[src/rtl/calc_cmd_initiator_if.sv]
// Bus bundle for calc_cmd_initiator: command intake, calculator drive and response return.
// master = the initiator block, slave = its environment (command source, calculator, consumer).
interface calc_cmd_initiator_if #(
  parameter int unsigned TAG_W = 4
);
  logic             cmd_valid;
  logic             cmd_ready;
  logic [63:0]      cmd_a;
  logic [63:0]      cmd_b;
  logic [3:0]       cmd_mode;
  logic [TAG_W-1:0] cmd_tag;

  logic [63:0]      calc_a;
  logic [63:0]      calc_b;
  logic [3:0]       calc_mode;
  logic [63:0]      calc_result;

  logic             rsp_valid;
  logic             rsp_ready;
  logic [63:0]      rsp_result;
  logic [TAG_W-1:0] rsp_tag;
  logic             rsp_err;

  modport master (
    input  cmd_valid, cmd_a, cmd_b, cmd_mode, cmd_tag, calc_result, rsp_ready,
    output cmd_ready, calc_a, calc_b, calc_mode, rsp_valid, rsp_result, rsp_tag, rsp_err
  );

  modport slave (
    output cmd_valid, cmd_a, cmd_b, cmd_mode, cmd_tag, calc_result, rsp_ready,
    input  cmd_ready, calc_a, calc_b, calc_mode, rsp_valid, rsp_result, rsp_tag, rsp_err
  );
endinterface

[src/rtl/calc_cmd_initiator.sv]
// Calculator front end: FIFO-buffered tagged commands, fixed settle time, in-order responses.
// Optional CALC_DIV0_CHECK_EN flags mode=3 with b==0 as an error.
module calc_cmd_initiator #(
  parameter int unsigned DEPTH         = 4,
  parameter int unsigned SETTLE_CYCLES = 1,
  parameter int unsigned TAG_W         = 4
) (
  input  logic                 clk,
  input  logic                 rst_n,
  calc_cmd_initiator_if.master bus,
  output logic                 busy
);

  localparam int unsigned AW = $clog2(DEPTH);
  localparam int unsigned CW = $clog2(SETTLE_CYCLES + 1);

  typedef enum logic [1:0] {StIdle, StIssue, StResp} state_e;

  state_e state_q, state_d;

  logic [63:0]      mem_a    [DEPTH];
  logic [63:0]      mem_b    [DEPTH];
  logic [3:0]       mem_mode [DEPTH];
  logic [TAG_W-1:0] mem_tag  [DEPTH];

  logic [AW:0]      wr_ptr_q, rd_ptr_q;
  logic [CW-1:0]    cnt_q;
  logic [63:0]      calc_a_q, calc_b_q;
  logic [3:0]       calc_mode_q;
  logic [TAG_W-1:0] tag_q;
  logic             err_q;
  logic             rsp_valid_q, rsp_err_q;
  logic [63:0]      rsp_result_q;
  logic [TAG_W-1:0] rsp_tag_q;

  logic             fifo_empty, fifo_full, push, pop, sample, rsp_done;
  logic [63:0]      head_a, head_b;
  logic [3:0]       head_mode;
  logic [TAG_W-1:0] head_tag;
  logic             head_err;

  // Extra pointer MSB distinguishes full from empty when the index bits match.
  assign fifo_empty = (wr_ptr_q == rd_ptr_q);
  assign fifo_full  = (wr_ptr_q[AW] != rd_ptr_q[AW]) &&
                      (wr_ptr_q[AW-1:0] == rd_ptr_q[AW-1:0]);
  assign push       = bus.cmd_valid && !fifo_full;

  assign head_a    = mem_a[rd_ptr_q[AW-1:0]];
  assign head_b    = mem_b[rd_ptr_q[AW-1:0]];
  assign head_mode = mem_mode[rd_ptr_q[AW-1:0]];
  assign head_tag  = mem_tag[rd_ptr_q[AW-1:0]];

  always_comb begin
    head_err = (head_mode[3:2] != 2'b00);
`ifdef CALC_DIV0_CHECK_EN
    if (head_mode == 4'd3 && head_b == 64'd0) head_err = 1'b1;
`endif
  end

  always_ff @(posedge clk) begin
    if (!rst_n) state_q <= StIdle;
    else        state_q <= state_d;
  end

  always_comb begin
    state_d = state_q;
    unique case (state_q)
      StIdle:  if (!fifo_empty) state_d = StIssue;
      StIssue: if (cnt_q == CW'(1)) state_d = StResp;
      StResp:  if (bus.rsp_ready) state_d = fifo_empty ? StIdle : StIssue;
      default: state_d = StIdle;
    endcase
  end

  always_comb begin
    pop      = 1'b0;
    sample   = 1'b0;
    rsp_done = 1'b0;
    unique case (state_q)
      StIdle:  pop = !fifo_empty;
      StIssue: sample = (cnt_q == CW'(1));
      StResp: begin
        rsp_done = bus.rsp_ready;
        pop      = bus.rsp_ready && !fifo_empty;
      end
      default: ;
    endcase
  end

  always_ff @(posedge clk) begin
    if (push) begin
      mem_a[wr_ptr_q[AW-1:0]]    <= bus.cmd_a;
      mem_b[wr_ptr_q[AW-1:0]]    <= bus.cmd_b;
      mem_mode[wr_ptr_q[AW-1:0]] <= bus.cmd_mode;
      mem_tag[wr_ptr_q[AW-1:0]]  <= bus.cmd_tag;
    end
  end

  always_ff @(posedge clk) begin
    if (!rst_n) begin
      wr_ptr_q     <= '0;
      rd_ptr_q     <= '0;
      cnt_q        <= '0;
      calc_a_q     <= '0;
      calc_b_q     <= '0;
      calc_mode_q  <= '0;
      tag_q        <= '0;
      err_q        <= 1'b0;
      rsp_valid_q  <= 1'b0;
      rsp_result_q <= '0;
      rsp_tag_q    <= '0;
      rsp_err_q    <= 1'b0;
    end else begin
      if (push) wr_ptr_q <= wr_ptr_q + 1'b1;
      if (pop) begin
        rd_ptr_q    <= rd_ptr_q + 1'b1;
        calc_a_q    <= head_a;
        calc_b_q    <= head_b;
        calc_mode_q <= head_mode;
        tag_q       <= head_tag;
        err_q       <= head_err;
        cnt_q       <= CW'(SETTLE_CYCLES);
      end else if (state_q == StIssue) begin
        cnt_q <= cnt_q - 1'b1;
      end
      if (sample) begin
        rsp_valid_q  <= 1'b1;
        rsp_result_q <= err_q ? 64'd0 : bus.calc_result;
        rsp_tag_q    <= tag_q;
        rsp_err_q    <= err_q;
      end else if (rsp_done) begin
        rsp_valid_q <= 1'b0;
      end
    end
  end

  assign bus.cmd_ready  = !fifo_full;
  assign bus.calc_a     = calc_a_q;
  assign bus.calc_b     = calc_b_q;
  assign bus.calc_mode  = calc_mode_q;
  assign bus.rsp_valid  = rsp_valid_q;
  assign bus.rsp_result = rsp_result_q;
  assign bus.rsp_tag    = rsp_tag_q;
  assign bus.rsp_err    = rsp_err_q;
  assign busy           = !fifo_empty || (state_q != StIdle);

endmodule

[src/flat_wrapper.sv]
// flat-port wrapper written by rule: the top's interface ports become plain ports
module calc_cmd_initiator_flat 
#(
  parameter int unsigned DEPTH         = 4,
  parameter int unsigned SETTLE_CYCLES = 1,
  parameter int unsigned TAG_W         = 4
)
  (clk, rst_n, busy, bus_cmd_valid, bus_cmd_a, bus_cmd_b, bus_cmd_mode, bus_cmd_tag, bus_calc_result, bus_rsp_ready, bus_cmd_ready, bus_calc_a, bus_calc_b, bus_calc_mode, bus_rsp_valid, bus_rsp_result, bus_rsp_tag, bus_rsp_err);
  calc_cmd_initiator_if #(.TAG_W(TAG_W)) bus_i ();
  input  logic clk;
  input  logic rst_n;
  output logic busy;
  input wire logic [$bits(bus_i.cmd_valid)-1:0] bus_cmd_valid;
  input wire logic [$bits(bus_i.cmd_a)-1:0] bus_cmd_a;
  input wire logic [$bits(bus_i.cmd_b)-1:0] bus_cmd_b;
  input wire logic [$bits(bus_i.cmd_mode)-1:0] bus_cmd_mode;
  input wire logic [$bits(bus_i.cmd_tag)-1:0] bus_cmd_tag;
  input wire logic [$bits(bus_i.calc_result)-1:0] bus_calc_result;
  input wire logic [$bits(bus_i.rsp_ready)-1:0] bus_rsp_ready;
  output wire logic [$bits(bus_i.cmd_ready)-1:0] bus_cmd_ready;
  output wire logic [$bits(bus_i.calc_a)-1:0] bus_calc_a;
  output wire logic [$bits(bus_i.calc_b)-1:0] bus_calc_b;
  output wire logic [$bits(bus_i.calc_mode)-1:0] bus_calc_mode;
  output wire logic [$bits(bus_i.rsp_valid)-1:0] bus_rsp_valid;
  output wire logic [$bits(bus_i.rsp_result)-1:0] bus_rsp_result;
  output wire logic [$bits(bus_i.rsp_tag)-1:0] bus_rsp_tag;
  output wire logic [$bits(bus_i.rsp_err)-1:0] bus_rsp_err;
  assign bus_i.cmd_valid = bus_cmd_valid;
  assign bus_i.cmd_a = bus_cmd_a;
  assign bus_i.cmd_b = bus_cmd_b;
  assign bus_i.cmd_mode = bus_cmd_mode;
  assign bus_i.cmd_tag = bus_cmd_tag;
  assign bus_i.calc_result = bus_calc_result;
  assign bus_i.rsp_ready = bus_rsp_ready;
  assign bus_cmd_ready = bus_i.cmd_ready;
  assign bus_calc_a = bus_i.calc_a;
  assign bus_calc_b = bus_i.calc_b;
  assign bus_calc_mode = bus_i.calc_mode;
  assign bus_rsp_valid = bus_i.rsp_valid;
  assign bus_rsp_result = bus_i.rsp_result;
  assign bus_rsp_tag = bus_i.rsp_tag;
  assign bus_rsp_err = bus_i.rsp_err;
  calc_cmd_initiator #(.DEPTH(DEPTH), .SETTLE_CYCLES(SETTLE_CYCLES), .TAG_W(TAG_W)) u_core (.clk(clk), .rst_n(rst_n), .bus(bus_i), .busy(busy));
endmodule
[config.mk]
export PLATFORM = asap7
export DESIGN_NAME = calc_cmd_initiator_flat
export DESIGN_NICKNAME = d
export VERILOG_FILES = /design/src/rtl/calc_cmd_initiator_if.sv /design/src/rtl/calc_cmd_initiator.sv /design/src/flat_wrapper.sv
export SDC_FILE = /design/constraint.sdc
export NUM_CORES = 1
export LEC_CHECK = 0
export ABC_AREA = 1
export BUFFER_PORTS_ARGS = -buffer_cell BUFx4_ASAP7_75t_R
export CORE_AREA = 0.8 0.8 32.7 39.2
export CORNER = TC
export CTS_CLUSTER_DIAMETER = 40
export DETAILED_ROUTE_END_ITERATION = 12
export DIE_AREA = 0 0 33.5 40
export PLACE_DENSITY_LB_ADDON = 0.3
export SLEW_MARGIN = 10
export SYNTH_ARGS = -nofsm -noshare
export SYNTH_HDL_FRONTEND = slang
export SYNTH_SLANG_ARGS = --single-unit
[constraint.sdc]
# times in ps, capacitances in fF
create_clock -name clk -period 270 [get_ports clk]
set_input_delay 13.5 -clock clk [delete_from_list [all_inputs] [get_ports clk]]
set_output_delay 13.5 -clock clk [all_outputs]
set_load 0.5 [all_outputs]
; Word-level counts from Yosys, hierarchy flattened
; Memories as Yosys holds them, arrays and structs flattened. A register that Yosys moved wholly into a read port is not among the register bits.
; Cells that the tools add are included.
[classes]
addsub = 3
n_eq_ne = 8
mux = 17
n_reduce_logical = 15
[op_table]
columns = cell, count
row1 = 2-to-1 mux 64 bit, 1
row2 = 2-to-1 mux 2 bit, 5
row3 = 2-to-1 mux 1 bit, 9
row4 = nonzero test 2 bit, 4
row5 = adder 3 x 1 -> 3 bit (second input constant), 2
row6 = one-hot mux 2 bit (3 select lines), 1
row7 = zero test 1 bit, 5
row8 = inequality test 2 bit (second input constant), 2
row9 = equality test 3 bit, 1
row10 = logical AND 1 bit, 3
row11 = AND reduction 3 bit, 1
row12 = equality test 2 x 1 -> 1 bit (second input constant), 1
row13 = equality test 2 bit, 1
row14 = equality test 2 bit (second input constant), 1
row15 = zero test 2 bit, 1
row16 = inequality test 2 x 1 -> 1 bit (second input constant), 1
row17 = one-hot mux 1 bit (2 select lines), 1
row18 = logical OR 1 bit, 1
row19 = inequality test 1 bit, 1
row20 = subtractor 1 bit (second input constant), 1
[totals]
regBits = 84
ram_bits = 544
out_inout_bits = 204
elab_cells = 57
memories = 4
[mem_list]
columns = name, words, word_bits, rd, rd_ports_with_merged_regs, wr, line_no
row1 = u_core.mem_a, 4, 64, 1, 1, 1, calc_cmd_initiator.sv:21  ; logic [63:0] mem_a [DEPTH];
row2 = u_core.mem_b, 4, 64, 1, 1, 1, calc_cmd_initiator.sv:22  ; logic [63:0] mem_b [DEPTH];
row3 = u_core.mem_mode, 4, 4, 1, 1, 1, calc_cmd_initiator.sv:23  ; logic [3:0] mem_mode [DEPTH];
row4 = u_core.mem_tag, 4, 4, 1, 1, 1, calc_cmd_initiator.sv:24  ; logic [TAG_W-1:0] mem_tag [DEPTH];

; Longest topological paths before layout
; Gate-level depths: netlist of run 1.
[logic_depth]
word_depth = 6
ltp_mapped = 9
ltp_nobuf = 6

; Worst setup path after synthesis of run 1
; Ideal clock, no wire load.
[synth_timing]
path_kind = reg-to-reg
from = register u_core.rd_ptr_q[0]
to = memory u_core.mem_a[3][23]
setup_ps = 20.5
arrival_ps = 247.4
slack_ps = 2.1
stages_incl_launch_ff = 10
n_path_buf = 4
cell_sequence = DFFHQNx1 BUFx6f XNOR2x1 NAND2x1 OAI21x1 BUFx6f BUFx12f BUFx12f OAI21x1 NAND2x2
[synth_between]
elab_chain_cells = 6
[synth_rtl]
columns = element, line_no
row1 = "start, declared", calc_cmd_initiator.sv:26  ; logic [AW:0] wr_ptr_q, rd_ptr_q;
row2 = "start signal, assigned", calc_cmd_initiator.sv:116  ; rd_ptr_q <= rd_ptr_q + 1'b1;
row3 = equality test 2 bit, calc_cmd_initiator.sv:45  ; (wr_ptr_q[AW-1:0] == rd_ptr_q[AW-1:0]);
row4 = logical AND 1 bit, calc_cmd_initiator.sv:44  ; assign fifo_full = (wr_ptr_q[AW] != rd_ptr_q[AW]) &&
row5 = zero test 1 bit, calc_cmd_initiator.sv:46  ; assign push = bus.cmd_valid && !fifo_full;
row6 = logical AND 1 bit, calc_cmd_initiator.sv:46
row7 = 2-to-1 mux 1 bit, calc_cmd_initiator.sv:91  ; if (push) begin
row8 = 2-to-1 mux 1 bit (not written as such), calc_cmd_initiator.sv:92  ; mem_a[wr_ptr_q[AW-1:0]] <= bus.cmd_a;
row9 = "end, declared", calc_cmd_initiator.sv:21
; Every way passes these cells.

; Worst setup path in the final report of run 1
[layout_timing]
from = register u_core.rd_ptr_q[0]
to = memory u_core.mem_a[1][27]
; Same word-level chain as after synthesis.

==> results.py, run 1 <==
metrics = {
    "timing": {
        "slew_viol_final": 0,
        "fin_ws_ps": -64.59,
        "fmax_mhz": 2989,
        "period_needed_ps": 334.6,
        "grt_setup_unrepaired": "yes",
        "worst_pin_slew_ps": 193.6,
        "finalSetupViolCount": 693,
        "fin_skew_ps": 11.99,
        "finalHoldViolCount": 0,
        "relSlewSlack_pct": 39.51,
        "fin_crit_sh_pct": 123.9,
    },
    "logic_synthesis": {
        "ys.flop_type": "DFFHQNx1",
        "synth_warnings": 1,
        "ys_seq_area_share_pct": 33.46,
        "async_reset_ff_share_pct": 0,
        "yosysTopAreaCellShare_pct": 33.46,
        "synth-compound-area-share_pct": 25.43,
        "synth_comb_area_leader": "simple AND/OR/NAND/NOR gates",
        "ys_types": 30,
        "synth.most_common_cell": "OAI21x1",
        "synthXorXnorAreaFrac_pct": 0.2042,
        "ys_seq_elements": 762,
        "avgSynthCellArea_sq_um": 0.1408,
        "synth-simple-area-share_pct": 26.19,
        "synth_fp_nets": 4922,
        "synth_adder_area_share_pct": 0,
        "synth.area.top_cells": "DFFHQNx1, OAI21x1, NAND3x1, NAND2x2, INVx1",
        "postSynthCellCount": 4718,
        "synth_area_sq_um": 664.1,
        "synthTopCellsByCount": "OAI21x1, INVx1, DFFHQNx1",
        "synth_top_cell_by_area": "DFFHQNx1",
    },
    "critical_path": {
        "r2r_cells": 10,
        "worst-path-buf-inv": 5,
        "criticalPathCategory": "flop to flop",
        "required_ps": 365,
        "cp_common_cell": "BUFx3",
        "critPathCaptureType": "flop",
        "start_kind": "flop",
        "cpMaxStageDelayCell": "DFFHQNx3",
        "critical_path_arrival_ps": 430,
        "rr_startpoint": "u_core.rd_ptr_q[0]",
        "cp_max_fo": 22,
        "r2r_end": "u_core.mem_a[1][27]",
        "cp-startpoint": "u_core.rd_ptr_q[0]",
        "reg2reg_slack_ps": -65,
        "crit_family": "buffers and inverters",
        "cpPeakStageDelay_ps": 75,
        "critical_path.cell_chain": "BUFx6f, XOR2x1, NOR2x2, AOI21x1, BUFx3, BUFx3, BUFx12f, BUFx24, NAND3x1, NAND2x2",
    },
    "final_layout": {
        "final_layout_size_suffix_gt1_share_pct": 41.41,
        "final_area_sq_um": 827.7,
        "multiInputGateArea_sq_um": 365.0,
        "area_delta_synth_final_pct": 24.64,
        "layout.nets": 6102,
        "seq_area_sq_um": 222.2,
        "num_antenna_cells": 0,
        "fillCellCount": 5367,
        "layoutNonFillerInstCount": 6279,
        "final_util_pct": 67.76,
    },
    "placement": {
        "hpwlAfterDp_um": 9605,
        "dp.cells": 5248,
        "place_area_sq_um": 697.0,
        "gp_congestion": 0.5634,
        "io_buffers": 407,
    },
    "cts": {
        "tritoncts.num_buffers": 42,
        "cts_max_path_buffers": 3,
        "clkSinkCount": 762,
        "cts_tree": "built",
        "cts_root_buf": "BUFx8",
        "cts.clk_slew.worst_paths_ps": 20,
        "htree_levels": 2,
        "insertion_delay_ps": 103,
    },
    "routing": {
        "drtPass1Iterations": 6,
        "vias_per_cell": 7.277,
        "wl_per_cell_um": 2.565,
        "route.detailed.drc": 0,
        "drt-total-wl_um": 16110,
        "ant_nets": 0,
        "vias": 45690,
        "drtIter0Drc": 680,
    },
    "worst_hold_path": {
        "hold_depth": 6,
        "whs_endpoint": "u_core.mem_b[1][2]",
        "min_from": "bus_cmd_b[2]",
        "hp-class": "input port to flop",
    },
    "flow_run": {
        "cap_violations": 0,
    },
    "global_route": {
        "grt_max_degree": 79,
        "grt_first_pass_wirelength_um": 23150,
        "grt_usage_pct": 13.50,
        "grt_overflow": 0,
        "grt_pass1_vias": 41789,
    },
    "floorplan": {
        "ios": 408,
        "die_w_um": 33.50,
        "start_util_pct": 54.37,
        "coreArea_sq_mm": 0.001222,
        "rows": 142,
        "die_y_um": 40,
        "die_area_sq_mm": 0.001340,
    },
    "outcome": {
        "run_status": "complete, but fails checks",
        "violations": "negative setup slack",
    },
    "power": {
        "p_leak_nw": 744.5,
        "max-vdd-ir-drop_uv": 9658,
        "pwr_density_cell_mw_per_mm2": 19230,
    },
}
layer usage:
metal  share of wire [%]  track usage [%]  wire [um]
M3                    52            29.18       8439
M4                   9.4            2.489       1510
M2                    36            31.08       5739
M6                     0                0          0
M5                   2.6            2.467        418
M7                     0                0          0
where the power goes:
group          internal [mW]  switching [mW]  leakage, nW  total [mW]
sequential              5.19           0.403          173        5.59
clock                   1.23            1.20         25.0        2.42
combinational           3.48            4.42          547        7.90
tightest hold or removal path, cell delays in order:
cell	delay, ps
BUFx2	15
BUFx2	17
BUFx4	24
BUFx2	26
NAND3x1	20
NAND2x2	8
worst max-delay path by stage:
stage,cells after the start,slack (ps),end
floorplan,9,2,u_core.mem_a[3][23]
global placement,9,-20,u_core.mem_b[2][13]
detailed placement,9,-22,u_core.mem_b[2][13]
CTS,6,-59,busy
global route,10,-72,u_core.mem_a[3][28]
finish,10,-65,u_core.mem_a[1][27]
stage by stage:
step	setup TNS (ps)	setup slack, ps	hold WS (ps)	power, mW
after global placement	-5149	-20.28	43.62	12.60
after CTS	-25404	-59.35	0.01946	15.47
final	-25702	-64.59	6.557	15.92
after detailed placement	-5233	-21.99	44.18	12.66
after floorplan	0	2.114	17.83	11.24
after global routing	-31747	-71.61	1.396	16.41
cells in the final DEF, fill, tap and decap left out, types with 4 or more instances in the layout:
cell,instances
BUFx8,10
BUFx6f,166
OAI21x1,824
AO22x1,123
BUFx4,416
NAND2x2,512
AO22x2,9
INVx1,760
AOI21x1,277
BUFx24,20
BUFx3,132
BUFx16f,63
NAND2x1,45
BUFx12f,86
BUFx10,12
NAND3x1,388
AO21x1,140
OA21x2,10
BUFx2,808
NOR2x1,78
BUFx4f,20
AND2x2,8
NAND3x2,156
INVx8,4
AOI22x1,64
DFFHQNx1,761
NOR2x2,4
INVx3,5
what timing repair did:
| item | in CTS | in global routing |
|---|---|---|
| endpoints found under the hold margin | 618 | 1 |
| hold buffers | 802 | 1 |
| resized for setup | 83 | 368 |
| setup buffers | 15 | 73 |
| gates cloned | 20 | 56 |
| endpoints found under the setup margin | 643 | 702 |
| pin swaps | 3 | 63 |
cell type report:
type	count	share of cell area, %
inverters	770	4.152
flip-flops and latches	762	26.85
clock inverters	5	0.05637
clock buffers	64	1.929
repair inverters	1	0.01057
repair buffers	1669	21.65
multi-input cells	2652	44.10
well taps	356	1.254
logic make-up after synthesis:
| group | Yosys count |
|---|---|
| DFF | 762 |
| buffers and inverters | 1304 |
| and+or+nand+nor | 1193 |
| AOI/OAI and AO/OA | 1451 |
| xor gates and xnor gates | 8 |
sequential cells by signal, summed over array words and instances (netlist names), named ones only:
register               cells
u_core.mem_b             256
u_core.rd_ptr_q            3
u_core.wr_ptr_q            3
u_core.bus.calc_a         64
u_core.bus.rsp_err         1
u_core.mem_a             256
u_core.bus.calc_b         64
u_core.state_q             2
u_core.bus.rsp_tag         4
u_core.bus.rsp_valid       1
u_core.bus.calc_mode       4
u_core.mem_tag            16
u_core.bus.rsp_result     64
u_core.tag_q               4
u_core.mem_mode           16
u_core.cnt_q               1
u_core.err_q               1
No activity file was read; power rests on OpenSTA's default activity.
==> run 2, diff against run 1 <==
--- a/config.mk
+++ b/config.mk
@@ -7,12 +7,14 @@
 export LEC_CHECK = 0
 export ABC_AREA = 1
 export BUFFER_PORTS_ARGS = -buffer_cell BUFx4_ASAP7_75t_R
-export CORE_AREA = 0.8 0.8 32.7 39.2
+export CORE_AREA = 0.8 0.8 35.7 35.9
 export CORNER = TC
 export CTS_CLUSTER_DIAMETER = 40
 export DETAILED_ROUTE_END_ITERATION = 12
-export DIE_AREA = 0 0 33.5 40
+export DIE_AREA = 0 0 36.5 36.7
+export HOLD_SLACK_MARGIN = 3.0
 export PLACE_DENSITY_LB_ADDON = 0.3
+export REMOVE_ABC_BUFFERS = 1
 export SLEW_MARGIN = 10
 export SYNTH_ARGS = -nofsm -noshare
 export SYNTH_HDL_FRONTEND = slang
==> run 2 against run 1 <==
Against the previous run:
- the run still ends with negative setup slack unresolved
- fmax rose by 2.4%
- sequential power barely moved
- die area about the same
- first-iteration DRC count decreased by 13%
- critical path depth decreased by 3
- clock skew down 0.41 ps
- via count grew 3.3%
- setup slack better by 7.9 ps
- final area is 2.8% higher
- global-route usage is 0.96 points higher
- combinational power is 2% lower
==> results.py, run 2 (synthesized netlist as in run 1, its figures left out) <==
metrics = {
    "power": {
        "max-vdd-ir-drop_uv": 8052,
        "pwr_density_cell_mw_per_mm2": 18860,
        "p_leak_nw": 763.2,
    },
    "floorplan": {
        "coreArea_sq_mm": 0.001215,
        "rows": 129,
        "die_y_um": 36.70,
        "start_util_pct": 54.66,
        "ios": 408,
        "die_w_um": 36.50,
        "die_area_sq_mm": 0.001340,
    },
    "outcome": {
        "violations": "negative setup slack",
        "run_status": "complete, but fails checks",
    },
    "critical_path": {
        "cp_max_fo": 59,
        "r2r_cells": 7,
        "crit_family": "compound AO/OA/AOI/OAI gates",
        "start_kind": "flop",
        "r2r_end": "u_core.bus.calc_b[30]",
        "critical_path_arrival_ps": 406,
        "critical_path.cell_chain": "BUFx6f, BUFx3, BUFx10, AO21x1, AOI21x1, OAI21x1, AOI21x1",
        "required_ps": 349,
        "cp_common_cell": "AOI21x1",
        "cpPeakStageDelay_ps": 77,
        "cpMaxStageDelayCell": "DFFHQNx3",
        "criticalPathCategory": "flop to flop",
        "worst-path-buf-inv": 3,
        "reg2reg_slack_ps": -57,
        "rr_startpoint": "u_core.rd_ptr_q[0]",
        "critPathCaptureType": "flop",
    },
    "cts": {
        "cts_max_path_buffers": 3,
        "cts_root_buf": "BUFx8",
        "cts_tree": "built",
        "insertion_delay_ps": 104,
        "cts.clk_slew.worst_paths_ps": 20,
        "tritoncts.num_buffers": 43,
        "clkSinkCount": 762,
        "htree_levels": 2,
    },
    "timing": {
        "relSlewSlack_pct": 45.07,
        "fin_skew_ps": 11.57,
        "fin_crit_sh_pct": 121.0,
        "hold_ws_ps": 8.720,
        "fin_ws_ps": -56.65,
        "worst_pin_slew_ps": 175.8,
        "finalHoldViolCount": 0,
        "fmax_mhz": 3061,
        "slew_viol_final": 0,
        "finalSetupViolCount": 716,
        "period_needed_ps": 326.7,
        "grt_setup_unrepaired": "yes",
    },
    "routing": {
        "drtIter0Drc": 591,
        "drtPass1Iterations": 4,
        "vias_per_cell": 7.459,
        "ant_nets": 0,
        "route.detailed.drc": 0,
        "wl_per_cell_um": 2.640,
        "drt-total-wl_um": 16700,
        "vias": 47187,
    },
    "global_route": {
        "grt_max_degree": 60,
        "grt_overflow": 0,
        "grt_usage_pct": 14.46,
        "grt_pass1_vias": 43371,
        "grt_first_pass_wirelength_um": 24760,
    },
    "final_layout": {
        "layout.nets": 6174,
        "final_util_pct": 70.05,
        "final_layout_size_suffix_gt1_share_pct": 43.53,
        "num_antenna_cells": 0,
        "final_common_cell": "BUFx2",
        "mostFrequentLayoutCells": "BUFx2, OAI21x1, INVx1, DFFHQNx1, NAND2x2",
        "area_delta_synth_final_pct": 28.17,
    },
    "worst_hold_path": {
        "hold_depth": 7,
        "whs_endpoint": "u_core.bus.rsp_result[42]",
        "min_from": "bus_calc_result[42]",
        "hp-class": "input port to flop",
    },
    "placement": {
        "hpwlAfterDp_um": 9688,
        "gp_congestion": 0.5548,
        "io_buffers": 407,
        "pre_cts_ws_ps": -22.81,
    },
    "flow_run": {
        "cap_violations": 0,
    },
}
run 2: changes by cell type in the layout (fill, tap and decap cells not counted), moves of 8 or more:
cell / change
NAND3x1: -92
NAND3x2: +92
BUFx12f: +49
BUFx2: +42
AO22x1: +9
AO22x2: -9
BUFx4: -9
BUFx16f: -8
run 2: worst register-to-register path, delay by kind of cell, from the launching register on:
family | cells | stage delay, ps
AOI/OAI and AO/OA | 4 | 143
buffers and inverters | 3 | 83
DFF | 1 | 77
run 2: repair_timing:
action / 4_1_cts / 5_1_grt
setup buffers: 35 / 35
gates cloned: 55 / 34
resized for setup: 331 / 279
setup endpoints to repair: 667 / 740
pin swaps: 60 / 118
endpoints found under the hold margin: 628 / 0
hold buffers: 844 / 0
run 2: layer usage:
metal | wire length, um | global-route usage [%]
M3 | 8611 | 30.88
M7 | 0 | 0
M5 | 321 | 2.105
M6 | 0 | 0
M4 | 1809 | 2.811
M2 | 5959 | 34.06
run 2: power by group:
group	internal [mW]	leakage, nW	switching [mW]
combinational	3.32	561	4.44
sequential	5.19	173	0.410
clock	1.45	29.3	1.23
total	9.96	763	6.09
run 2: worst max-delay path by stage:
stage	startpoint	endpoint	slack, ps	cells past startpoint
after floorplan	u_core.rd_ptr_q[0]	u_core.wr_ptr_q[1]	-3377	5
after global placement	u_core.rd_ptr_q[0]	u_core.mem_b[2][7]	-19	7
after detailed placement	u_core.rd_ptr_q[0]	u_core.mem_b[2][50]	-23	7
after CTS	u_core.rd_ptr_q[1]	busy	-49	5
after global routing	u_core.rd_ptr_q[0]	u_core.bus.calc_b[30]	-67	7
final	u_core.rd_ptr_q[0]	u_core.bus.calc_b[30]	-57	7
run 2: cell type report:
class | count | area, sq um
fill | 4759 | 363.9
sequential | 762 | 222.2
clock inverter | 6 | 0.4374
timing repair buffer | 1741 | 189.3
multi-input combinational | 2652 | 376.9
tap | 323 | 9.419
clock buffer | 72 | 18.72
inverter | 770 | 34.15
run 2: per-stage QoR:
step	total power [mW]	cell area [sq um]	instances	TNS, ps
after floorplan	9.193	600.2	4184	-2238690
after global placement	12.61	698.8	5259	-4868
after detailed placement	12.67	698.8	5259	-5438
after CTS	15.80	822.1	6271	-25307
after global routing	16.53	851.2	6326	-35946
final	16.05	851.2	6326	-29801
==> run 3, diff against run 2 <==
==> constraint.sdc (replaced) <==
# times in ps, capacitances in fF
create_clock -name clk -period 270 [get_ports clk]
set_input_delay 54 -clock clk [delete_from_list [all_inputs] [get_ports clk]]
set_output_delay 54 -clock clk [all_outputs]
set_load 0.5 [all_outputs]
==> run 3 against run 2 <==
Against the previous run:
- the run still ends with negative setup slack unresolved
- setup slack got worse by 23 ps
- first-iteration DRC count grew 16%
- final area decreased by 4.2%
- critical endpoint is now busy
- largest cell class unchanged
- largest power group unchanged
==> results.py, run 3 (synthesized netlist as in run 1, its figures left out) <==
metrics = {
    "routing": {
        "ant_nets": 0,
        "dr_wl_m3_um": 8106,
        "vias": 45092,
        "wl_per_cell_um": 2.726,
        "wl_m2_um": 5981,
        "route.detailed.drc": 0,
        "drtPass1Iterations": 6,
        "vias_per_cell": 7.594,
        "drtIter0Drc": 683,
        "wl_m4_um": 1815,
        "drt-total-wl_um": 16190,
    },
    "final_layout": {
        "seq_area_sq_um": 222.2,
        "final_layout_size_suffix_gt1_share_pct": 37.28,
        "num_antenna_cells": 0,
        "final_common_cell": "OAI21x1",
        "layout.nets": 5787,
        "multiInputGateArea_sq_um": 359.1,
        "area_delta_synth_final_pct": 22.73,
        "fillCellCount": 5224,
        "mostFrequentLayoutCells": "OAI21x1, INVx1, DFFHQNx1, NAND2x2, NAND3x1",
        "final_area_sq_um": 815.0,
        "layoutNonFillerInstCount": 5938,
    },
    "timing": {
        "finalSetupViolCount": 693,
        "grt_setup_unrepaired": "yes",
        "period_needed_ps": 349.2,
        "fin_ws_ps": -79.17,
        "finalHoldViolCount": 0,
        "fin_skew_ps": 9.276,
        "worst_pin_slew_ps": 159.5,
        "slew_viol_final": 0,
        "fmax_mhz": 2864,
        "fin_crit_sh_pct": 129.3,
        "setup_tns_ps": -23037,
        "relSlewSlack_pct": 50.15,
    },
    "floorplan": {
        "die_y_um": 36.70,
        "start_util_pct": 54.66,
        "rows": 129,
        "die_w_um": 36.50,
        "coreArea_sq_mm": 0.001215,
        "ios": 408,
        "die_area_sq_mm": 0.001340,
    },
    "placement": {
        "io_buffers": 407,
        "dp.cells": 5222,
        "place_area_sq_um": 693.0,
        "hpwlAfterDp_um": 9662,
        "gp_congestion": 0.5510,
    },
    "global_route": {
        "grt_first_pass_wirelength_um": 23380,
        "grt_overflow": 0,
        "grt_max_degree": 70,
        "grt_usage_pct": 13.77,
        "grt_pass1_vias": 40237,
    },
    "cts": {
        "cts_max_path_buffers": 3,
        "cts.clk_slew.worst_paths_ps": 17,
        "htree_levels": 2,
        "cts_tree": "built",
        "tritoncts.num_buffers": 43,
        "clkSinkCount": 762,
        "insertion_delay_ps": 102,
        "cts_root_buf": "BUFx8",
    },
    "power": {
        "power.total_mw": 16.11,
        "p_leak_nw": 749.3,
        "pwr_density_cell_mw_per_mm2": 19760,
        "max-vdd-ir-drop_uv": 8474,
    },
    "critical_path": {
        "criticalPathCategory": "flop to output pin",
        "critical_path_arrival_ps": 295,
        "cp-startpoint": "u_core.rd_ptr_q[0]",
        "reg2reg_slack_ps": -54,
        "rr_startpoint": "u_core.rd_ptr_q[0]",
        "start_kind": "flop",
        "critPathCaptureType": "output pin",
        "r2r_cells": 11,
        "critical_path.cell_chain": "XNOR2x1, NAND2x1, BUFx3, OR4x1, BUFx4f",
        "required_ps": 216,
        "cpPeakStageDelay_ps": 73,
        "r2r_end": "u_core.mem_b[1][30]",
        "cpMaxStageDelayCell": "DFFHQNx3",
        "endpoint": "busy",
        "cp_max_fo": 4,
    },
    "worst_hold_path": {
        "hp-class": "input port to flop",
    },
    "outcome": {
        "violations": "negative setup slack",
        "run_status": "complete, but fails checks",
    },
    "flow_run": {
        "cap_violations": 0,
    },
}
==> run 3: changes by cell type in the layout (fill, tap and decap cells not counted), moves of 4 or more <==
cell,previous run,this run
BUFx3,129,106
BUFx2,850,423
NAND3x1,296,434
AO22x1,132,128
BUFx4f,25,19
BUFx24,18,10
BUFx6f,171,162
BUFx12f,135,205
AO22x2,0,4
BUFx4,407,421
NAND3x2,248,110
==> run 3: layer usage <==
layer	GRT usage [%]	vias to the layer above	share of wire, %
M7	0	-	0
M6	0	0	0
M5	1.835	0	1.8
M4	2.763	265	11
M3	28.55	2835	50
M2	33.52	25287	37
M1	-	16705	-
==> run 3: worst min-delay path by stage <==
stage	start	end	slack [ps]	depth (start not counted)
floorplan	rst_n	flop	57	2
global placement	u_core.bus.rsp_err	u_core.bus.rsp_err	59	1
detailed placement	u_core.bus.rsp_err	u_core.bus.rsp_err	60	1
CTS	bus_cmd_a[17]	u_core.mem_a[1][17]	3	4
global route	bus_cmd_b[61]	u_core.mem_b[3][61]	3	4
finish	bus_cmd_a[62]	u_core.mem_a[0][62]	11	4
==> run 3: metrics by stage <==
| stage | utilization (%) | setup WS [ps] | hold WS (ps) |
|---|---|---|---|
| floorplan | - | -3377 | 56.85 |
| global placement | 57.03 | -27.49 | 58.84 |
| detailed placement | 57.03 | -30.49 | 59.81 |
| CTS | 64.32 | -86.21 | 3.036 |
| global route | 67.08 | -92.88 | 2.712 |
| finish | 67.08 | -79.17 | 10.88 |
==> run 3: final cells by class <==
class / count / area share [%]
Timing Repair Buffer: 1353 / 21.08
Clock buffer: 72 / 2.177
Clock inverter: 5 / 0.05188
Sequential cell: 762 / 27.27
Inverter: 770 / 4.200
Timing Repair inverter: 1 / 0.01431
Tap cell: 323 / 1.156
Multi-Input combinational cell: 2652 / 44.06
==> run 3: power by group <==
group          switching [mW]  internal, mW
registers               0.403          5.19
logic                    4.42          3.51
clock network            1.22          1.37
==> run 3: critical path, delay by kind of cell, from the launching register on <==
family / cells / cell delay (ps)
AND/OR/NAND/NOR: 2 / 50
flip-flops: 1 / 73
XOR/XNOR: 1 / 27
buffers and inverters: 2 / 44
==> run 3: what timing repair did <==
action                                 CTS  global route
hold buffers                           407             5
gates cloned                            89            58
gates resized for setup                362           378
setup buffers                           48            57
setup endpoints to repair              684           706
pin swaps                               92           167
endpoints found under the hold margin  618             8
